===== config.mk =====
export PLATFORM = ihp-sg13g2
export DESIGN_NAME = spiker_frame_sequencer
export DESIGN_NICKNAME = d
export VERILOG_FILES = /design/src/rtl/spiker_frame_pkg.sv /design/src/rtl/spiker_frame_buffer.sv /design/src/rtl/spiker_frame_sequencer.sv
export SDC_FILE = /design/constraint.sdc
export NUM_CORES = 2
export LEC_CHECK = 0
export BUFFER_PORTS_ARGS = -buffer_cell sg13g2_buf_1
export CAP_MARGIN = 10
export CORE_MARGIN = 18
export CORE_UTILIZATION = 61
export CTS_CLUSTER_SIZE = 8
export DETAILED_ROUTE_END_ITERATION = 12
export PLACE_DENSITY = 0.79
export SKIP_LAST_GASP = 1
export SLEW_MARGIN = 20
export SYNTH_ARGS = -nofsm -noshare
export SYNTH_HDL_FRONTEND = slang
export SYNTH_SLANG_ARGS = --single-unit

===== constraint.sdc =====
create_clock -name clk_i -period 3.2 [get_ports clk_i]
set_input_delay 0.64 -clock clk_i [delete_from_list [all_inputs] [get_ports clk_i]]
set_output_delay 0.64 -clock clk_i [all_outputs]
set_load 0.005 [all_outputs]

===== src/rtl/spiker_frame_pkg.sv =====
// Shared state encoding and sizing helper for the spike frame sequencer.
package spiker_frame_pkg;

    typedef enum logic [1:0] {
        IDLE     = 2'd0,
        STREAM   = 2'd1,
        WAIT_RES = 2'd2
    } state_t;

    function automatic int ceil_div(input int num, input int den);
        return (num + den - 1) / den;
    endfunction

endpackage


===== src/rtl/spiker_frame_buffer.sv =====
// Spike frame storage: word-wide write port, CHUNK_W-wide beat read mux.
// Latency: write commits on the next edge; read is combinational and already reflects a same-cycle write.
// Backpressure: none; the caller gates writes.
module spiker_frame_buffer
    import spiker_frame_pkg::*;
#(
    parameter int WORD_W   = 32,
    parameter int N_SPIKES = 784,
    parameter int CHUNK_W  = 16,
    parameter int ADDR_W   = 5,
    parameter int BEAT_W   = 6
) (
    input  logic               clk_i,
    input  logic               rst_i,
    input  logic               wr_en_i,
    input  logic [ADDR_W-1:0]  wr_addr_i,
    input  logic [WORD_W-1:0]  wr_data_i,
    input  logic [BEAT_W-1:0]  rd_beat_i,
    output logic [CHUNK_W-1:0] rd_dat_o
);

    localparam int N_WORDS = ceil_div(N_SPIKES, WORD_W);
    localparam int N_BEATS = ceil_div(N_SPIKES, CHUNK_W);
    localparam int STORE_W = N_WORDS * WORD_W;
    localparam int FLAT_W  = (N_BEATS * CHUNK_W > STORE_W) ? N_BEATS * CHUNK_W : STORE_W;

    logic [WORD_W-1:0] words [N_WORDS];
    logic [FLAT_W-1:0] flat;

    // Spike positions past N_SPIKES never hold a 1, so padding reads back as 0.
    function automatic logic [WORD_W-1:0] word_mask(input int w);
        logic [WORD_W-1:0] m;
        for (int k = 0; k < WORD_W; k++) begin
            m[k] = ((w * WORD_W + k) < N_SPIKES);
        end
        return m;
    endfunction

    always_ff @(posedge clk_i) begin
        for (int w = 0; w < N_WORDS; w++) begin
            if (rst_i) begin
                words[w] <= '0;
            end else if (wr_en_i && wr_addr_i == ADDR_W'(w)) begin
                words[w] <= wr_data_i & word_mask(w);
            end
        end
    end

    // Forward the in-flight write so a start in the same cycle streams the new word.
    always_comb begin
        flat = '0;
        for (int w = 0; w < N_WORDS; w++) begin
            if (wr_en_i && wr_addr_i == ADDR_W'(w)) begin
                flat[w*WORD_W +: WORD_W] = wr_data_i & word_mask(w);
            end else begin
                flat[w*WORD_W +: WORD_W] = words[w];
            end
        end
    end

    always_comb begin
        rd_dat_o = '0;
        for (int b = 0; b < N_BEATS; b++) begin
            if (rd_beat_i == BEAT_W'(b)) begin
                rd_dat_o = flat[b*CHUNK_W +: CHUNK_W];
            end
        end
    end

endmodule


===== src/rtl/spiker_frame_sequencer.sv =====
// Streams a stored spike frame to the core for N timesteps, then captures the classification result.
// Latency: start -> first valid beat 1 cycle; result strobe -> done/res_o 1 cycle.
// Backpressure: valid/ready on the beat stream; data and last hold while stalled, no bubbles between beats.
module spiker_frame_sequencer
    import spiker_frame_pkg::*;
#(
    parameter int WORD_W   = 32,
    parameter int N_SPIKES = 784,
    parameter int CHUNK_W  = 16,
    parameter int RES_W    = 32,
    parameter int STEP_W   = 8
) (
    input  logic                                               clk_i,
    input  logic                                               rst_i,
    input  logic                                               wr_en_i,
    input  logic [$clog2(ceil_div(N_SPIKES, WORD_W))-1:0]      wr_addr_i,
    input  logic [WORD_W-1:0]                                  wr_data_i,
    input  logic                                               start_i,
    input  logic                                               abort_i,
    input  logic [STEP_W-1:0]                                  timesteps_i,
    output logic                                               busy_o,
    output logic                                               done_o,
    output logic                                               wr_err_o,
    output logic                                               spk_valid_o,
    input  logic                                               spk_ready_i,
    output logic [CHUNK_W-1:0]                                 spk_data_o,
    output logic                                               spk_last_o,
    input  logic                                               res_valid_i,
    input  logic [RES_W-1:0]                                   res_data_i,
    output logic [RES_W-1:0]                                   res_o
);

    localparam int N_WORDS = ceil_div(N_SPIKES, WORD_W);
    localparam int N_BEATS = ceil_div(N_SPIKES, CHUNK_W);
    localparam int ADDR_W  = $clog2(N_WORDS);
    localparam int BEAT_W  = (N_BEATS > 1) ? $clog2(N_BEATS) : 1;

    state_t              state;
    logic [BEAT_W-1:0]   beat_cnt;
    logic [BEAT_W-1:0]   rd_beat;
    logic [STEP_W-1:0]   step_cnt;
    logic [STEP_W-1:0]   steps;
    logic [CHUNK_W-1:0]  rd_dat;
    logic                hs;
    logic                beat_wrap;
    logic                buf_wr_en;

    assign hs         = spk_valid_o && spk_ready_i;
    assign beat_wrap  = (beat_cnt == BEAT_W'(N_BEATS - 1));
    assign buf_wr_en  = wr_en_i && (state == IDLE);
    assign spk_last_o = spk_valid_o && beat_wrap;

    // Index of the beat to present next cycle; the payload register is loaded from it.
    always_comb begin
        rd_beat = beat_cnt;
        if (state == IDLE) begin
            rd_beat = '0;
        end else if (hs) begin
            rd_beat = beat_wrap ? '0 : beat_cnt + 1'b1;
        end
    end

    spiker_frame_buffer #(
        .WORD_W   (WORD_W),
        .N_SPIKES (N_SPIKES),
        .CHUNK_W  (CHUNK_W),
        .ADDR_W   (ADDR_W),
        .BEAT_W   (BEAT_W)
    ) u_buf (
        .clk_i     (clk_i),
        .rst_i     (rst_i),
        .wr_en_i   (buf_wr_en),
        .wr_addr_i (wr_addr_i),
        .wr_data_i (wr_data_i),
        .rd_beat_i (rd_beat),
        .rd_dat_o  (rd_dat)
    );

    always_ff @(posedge clk_i) begin
        if (rst_i) begin
            state       <= IDLE;
            beat_cnt    <= '0;
            step_cnt    <= '0;
            steps       <= '0;
            busy_o      <= 1'b0;
            done_o      <= 1'b0;
            wr_err_o    <= 1'b0;
            spk_valid_o <= 1'b0;
            spk_data_o  <= '0;
            res_o       <= '0;
        end else begin
            done_o   <= 1'b0;
            wr_err_o <= wr_en_i && (state != IDLE);
            case (state)
                IDLE: begin
                    if (start_i) begin
                        state       <= STREAM;
                        steps       <= (timesteps_i == '0) ? STEP_W'(1) : timesteps_i;
                        beat_cnt    <= '0;
                        step_cnt    <= '0;
                        busy_o      <= 1'b1;
                        spk_valid_o <= 1'b1;
                        spk_data_o  <= rd_dat;
                    end
                end
                STREAM: begin
                    if (abort_i) begin
                        state       <= IDLE;
                        busy_o      <= 1'b0;
                        spk_valid_o <= 1'b0;
                        spk_data_o  <= '0;
                    end else if (hs) begin
                        beat_cnt   <= rd_beat;
                        spk_data_o <= rd_dat;
                        if (beat_wrap) begin
                            if (step_cnt == steps - 1'b1) begin
                                state       <= WAIT_RES;
                                spk_valid_o <= 1'b0;
                                spk_data_o  <= '0;
                            end else begin
                                step_cnt <= step_cnt + 1'b1;
                            end
                        end
                    end
                end
                WAIT_RES: begin
                    if (abort_i) begin
                        state  <= IDLE;
                        busy_o <= 1'b0;
                    end else if (res_valid_i) begin
                        state  <= IDLE;
                        busy_o <= 1'b0;
                        done_o <= 1'b1;
                        res_o  <= res_data_i;
                    end
                end
                default: begin
                    state       <= IDLE;
                    busy_o      <= 1'b0;
                    spk_valid_o <= 1'b0;
                end
            endcase
        end
    end

endmodule


# --- Yosys cells after proc, flatten, opt, wreduce, memory -nomap -nowiden ---
# Memories as Yosys holds them, arrays and structs flattened.
# Index checks and enable logic that the tools add are counted.
word_totals:
  romBits: 0
  in_bits: 84
  latch_bits: 0
  regBits: 76
  mem_bits_rw: 800
  memories: 1
mem_list:
  columns: ["memory", "words", "word_bits", "rd", "rd_ports_with_merged_regs", "wr", "line_no", "rtl"]
  rows:
  - ["u_buf.words", 25, 32, 25, 0, 25, "spiker_frame_buffer.sv:27", "logic [WORD_W-1:0] words [N_WORDS];"]
classes:
  multipliers: 0
  n_bitwise: 27
  div_mod_pow: 0
  n_mux: 215
  magnitude_cmp: 0
  n_addsub: 3
  n_shift: 0
  n_eq_ne: 86
  n_reduce_logical: 44
op_table:
  columns: ["operator", "count"]
  rows:
  - ["$mux 32", 49]
  - ["$mux 16", 55]
  - ["$eq 6x6->1 const B", 18]
  - ["$eq 6x5->1 const B", 16]
  - ["$mux 1", 86]
  - ["$eq 6x4->1 const B", 8]
  - ["$mux 8", 6]
  - ["$eq 5x5->1 const B", 9]
  - ["$eq 5x4->1 const B", 8]
  - ["$mux 6", 6]
  - ["$pmux 16 s2", 1]
  - ["$logic_and 1x1->1", 29]
  - ["$or 1x1->1", 25]
  - ["$eq 6x3->1 const B", 4]
  - ["$eq 5x3->1 const B", 4]
  - ["$pmux 8 s2", 1]
  - ["$mux 2", 7]
  - ["$eq 6x2->1 const B", 2]
  - ["$ne 2x2->1 const B", 6]
  - ["$ne 3x3->1 const B", 4]
  - ["$pmux 6 s2", 1]
  - ["$eq 5x2->1 const B", 2]
  - ["$reduce_and 5->1", 2]
  - ["$reduce_and 3->1", 3]
  - ["20 further kinds", 23]

# --- Longest topological paths before layout ---
depth:
  word_depth: 59
  mapped_depth: 15
  ltp_nobuf: 8

# --- Modules after synthesis ---
# A second synthesis with hierarchy kept.
hier_totals:
  cells_unflattened: 5122
  hier_area_um2: 85002.3
modules_own_cells:
  columns: ["mod", "n_inst", "cells_each", "area_each_um2"]
  rows:
  - ["spiker_frame_buffer", 1, 4668, 77942.6]
  - ["spiker_frame_sequencer", 1, 454, 7059.7]

# --- Worst setup path after synthesis ---
# Ideal clock, no wire load.
synth_timing:
  path_type: "input to register"
  from: "input wr_addr_i[4]"
  to: "register spk_data_o[12]"
  arrival_time_ps: 2031
  slack_ps: 1037
  setup_time_ps: 132
  stages: 12
  cell_sequence: "buf_2 -> nand2b_1 -> buf_4 -> nor4_1 -> buf_2 -> buf_4 -> buf_4 -> mux2_1 -> a22oi_1 -> nand4_1 -> nor4_2 -> a221oi_1"
synth_between:
  elab_chain_cells: 57
  elab_cells_between_ends: 130
  classes_between: "24 x eq/ne; 80 x mux; 26 x reduce/logical"
synth_rtl:
  columns: ["element", "line_no", "rtl"]
  rows:
  - ["start, declared", "spiker_frame_sequencer.sv:16", "input logic [$clog2(ceil_div(N_SPIKES, WORD_W))-1:0] wr_addr_i,"]
  - ["$logic_not 5->1", "spiker_frame_buffer.sv:53", "if (wr_en_i && wr_addr_i == ADDR_W'(w)) begin"]
  - ["$logic_and 1x1->1", "spiker_frame_buffer.sv:53", null]
  - ["$mux 32", "spiker_frame_buffer.sv:53", null]
  - ["$mux 16 (48 in series)", "spiker_frame_buffer.sv:64", "if (rd_beat_i == BEAT_W'(b)) begin"]
  - ["$mux 16 *", "spiker_frame_buffer.sv:64", null]
  - ["$mux 16", "spiker_frame_sequencer.sv:116", "if (step_cnt == steps - 1'b1) begin"]
  - ["$mux 16", "spiker_frame_sequencer.sv:115", "if (beat_wrap) begin"]
  - ["$mux 16", "spiker_frame_sequencer.sv:112", "end else if (hs) begin"]
  - ["$mux 16", "spiker_frame_sequencer.sv:107", "if (abort_i) begin"]
  - ["$pmux 16 s2 *", "spiker_frame_sequencer.sv:94", "case (state)"]
  - ["end signal, assigned", "spiker_frame_sequencer.sv:103", "spk_data_o <= rd_dat;"]
  - ["end signal, assigned", "spiker_frame_sequencer.sv:114", "spk_data_o <= rd_dat;"]
  - ["end, declared", "spiker_frame_sequencer.sv:26", "output logic [CHUNK_W-1:0] spk_data_o,"]
# Mark *: on every way between the ends. The rest lies on a longest branch, timed or not. The select of a mux whose other input is x is not followed.
# A chain may end at the register's enable or synchronous reset.

# --- Final worst setup path ---
layout_timing:
  from: "input spk_ready_i"
  to: "register spk_data_o[3]"
layout_between:
  elab_chain_cells: 58
  elab_cells_between_ends: 109
  classes_between: "49 x eq/ne; 57 x mux; 3 x reduce/logical"
layout_rtl:
  columns: ["element", "line_no", "rtl"]
  rows:
  - ["start, declared", "spiker_frame_sequencer.sv:25", "input logic spk_ready_i,"]
  - ["$logic_and 1x1->1 *", "spiker_frame_sequencer.sv:48", "assign hs = spk_valid_o && spk_ready_i;"]
  - ["$mux 6", "spiker_frame_sequencer.sv:58", "end else if (hs) begin"]
  - ["$mux 6", "spiker_frame_sequencer.sv:56", "if (state == IDLE) begin"]
  - ["$logic_not 6->1", "spiker_frame_buffer.sv:64", null]
  - ["$mux 16 (49 in series)", "spiker_frame_buffer.sv:64", null]
  - ["$mux 16", "spiker_frame_sequencer.sv:116", null]
  - ["$mux 16", "spiker_frame_sequencer.sv:115", null]
  - ["$mux 16", "spiker_frame_sequencer.sv:112", null]
  - ["$mux 16", "spiker_frame_sequencer.sv:107", null]
  - ["$pmux 16 s2", "spiker_frame_sequencer.sv:94", null]
# Marked as above.

==> run metrics <==
max-fanout violation count 2; hpwl dp 164 mm; CTS resizes 0; Die Height 398 um; CTS tree done; # IOs 137; global-route wire length before repair 302 mm; Avg Vias per Cell 6.63; Finish-stage setup viols 0; RSZ-0062 raised after global routing false; Req. time, crit path 3430 ps; Hold Violations, Final 0; PD cells 263 mW/mm2; DR vias 36953; setup repair bufs after CTS 0; Startpoint Class primary input; WP data arrival 3150 ps; worst reg-to-reg path cell count 10; CTS buffer count 125; worst hold path stage count 2; vias in the first global route 36084; initial antenna violation count 6; wl on Metal2 95.0 mm; outcome finished, violations left; Worst-Skew Late Latency 370 ps; Synth Cell Area 0.0801 mm2; Metal3 wire len 96.1 mm; Die ar. 0.159 mm2; Avg WL per Cell 38.0 um; area delta synth->final 16.2%; CP endpoint kind flip-flop; crit path max fanout 8; yosys warns 2; Slew Limit Fails 0; Peak VDD IR 9910 uV; post-synthesis cell count 4297; final setup TNS 0 ps; Final Skew 21.1 ps; crit path time final 2930 ps; dpl ws -92.0 ps; Num Clock Sinks 860; antenna-violating nets left 0; cts hold-fix bufs 0; Detailed Route Iter0 Violations 3477; Initial Utilization 61.7%; core region area 0.130 mm2; Final WS setup 271 ps; failing checks fanout limit; pin count of the biggest net entering global routing 17; routed wl Metal4 19.0 mm; Total Wirelength 212 mm; Fmax 341 MHz; register area share after synthesis 52.6%; # DRC 0; CTS Root Cell buf_16; Worst-path clk slew 30 ps; fraction of layout cells with a size suffix above 1 5.67%; uppermost layer routed Metal5; first-pass detailed-route iteration total 5; Placed Instances 5440; Longest Clk Path Bufs 3; max cap viols 0; placer congestion estimate 0.578; leakage 2870 nW; tap cells 0; Yosys reg bits 860; Filler cells 5731; Worst-Margin Slew 1100 ps; H-tree depth 4; row cnt 95; mean post-synth cell area 18.7 um2; Crit Path Category primary input to flip-flop; fin cells 5576; top_reg_cell synth dfrbpq_1; most frequent cells in the layout 860 x dfrbpq_1, 860 x tiehi, 665 x and2_1; Die Wd 398 um; NumNets Final 5651; fin crit share 91.5%; Unique masters post-synth 37; Tot GR Track Use 17.0%; Worst Hold Class flip-flop to flip-flop; IO buf count 136; Slew headroom 56.0%; total gr overflow 0
## where the power goes
group,switching [W],internal (W)
Clock,0.00322,0.00585
Sequential,0.0000215,0.0147
Combinational,0.000583,0.000188
## Yosys cell counts (17+ instances only)
| cell type | number | area (um2) |
|---|---|---|
| or2_1 | 17 | 154 |
| a21oi_1 | 244 | 2210 |
| nor4_1 | 21 | 229 |
| nor3_1 | 21 | 191 |
| buf_1 | 270 | 1960 |
| a221oi_1 | 37 | 537 |
| nor4_2 | 21 | 457 |
| dfrbpq_1 | 860 | 42100 |
| buf_4 | 90 | 1310 |
| mux2_1 | 614 | 11100 |
| a22oi_1 | 345 | 3740 |
| nor2b_1 | 21 | 191 |
| nand4_1 | 109 | 1190 |
| nor2_1 | 37 | 269 |
| buf_2 | 114 | 1030 |
| buf_8 | 43 | 1010 |
| and2_1 | 665 | 6030 |
| o21ai_1 | 46 | 417 |
| nand2_1 | 540 | 3920 |
| nand3_1 | 44 | 399 |
| nand2b_1 | 58 | 526 |
| inv_1 | 17 | 92.5 |
## final timing paths
| check | startpoint | to | slack [ps] |
|---|---|---|---|
| max reg2reg | beat_cnt[2] | spk_data_o[3] | 280 |
| max | spk_ready_i | spk_data_o[3] | 270 |
| min | res_o[31] | res_o[31] | 300 |
| min reg2reg | res_o[31] | res_o[31] | 300 |
## stage by stage
stage	hold slack (ps)	cell area, um2	power (W)	util, %
finish	297	93200	0.0245	71.7
global placement	281	87300	0.0155	67.1
floorplan	271	86400	0.0153	-
global route	308	93200	0.0249	71.7
detailed placement	288	87300	0.0155	67.1
CTS	295	93100	0.0244	71.7
## cell families (layout without fill, tap and decap cells)
| logic type | after synthesis | in the layout | synth area share, % |
|---|---|---|---|
| xor+xnor | 9 | 9 | 0.163 |
| simple gates | 1587 | 1587 | 17.5 |
| buf+inv | 539 | 953 | 7.03 |
| flops | 860 | 860 | 52.6 |
| other cells | 1 | 866 | 0.00906 |
| compound gates | 687 | 687 | 8.87 |
| mux | 614 | 614 | 13.9 |
## area by class of cell
type / instances / area [um2] / share of cell area [%]
diodes: 6 / 32.7 / 0.0351
clock buffers: 129 / 5850 / 6.28
clock inverters: 1 / 10.9 / 0.0117
inverters: 17 / 92.5 / 0.0993
multi-input cells: 2897 / 32400 / 34.8
flip-flops and latches: 860 / 42100 / 45.2
tie cells: 860 / 6240 / 6.70
repair buffers: 806 / 6420 / 6.89
## state kept, by name, indices dropped and copies added, names as in the netlist
name         count
beat_cnt         6
busy_o           1
done_o           1
res_o           32
spk_data_o      16
spk_valid_o      1
state            2
step_cnt         8
steps            8
u_buf.words    784
wr_err_o         1
## worst max-delay path: stages
cell      delay (ps)
buf_1            110
and4_1           240
nand4_1          230
buf_1            200
a221oi_1         820
buf_2            380
a22oi_1          150
nand4_1          160
nor4_2            80
a221oi_1         140
## layer usage
metal | vias to the layer above | GRT usage [%]
Metal3 | 2249 | 27.8
Metal1 | 17183 | -
Metal2 | 17409 | 39.6
Metal5 | - | 0.179
Metal4 | 112 | 1.59
(Power assumes the default switching activity.)
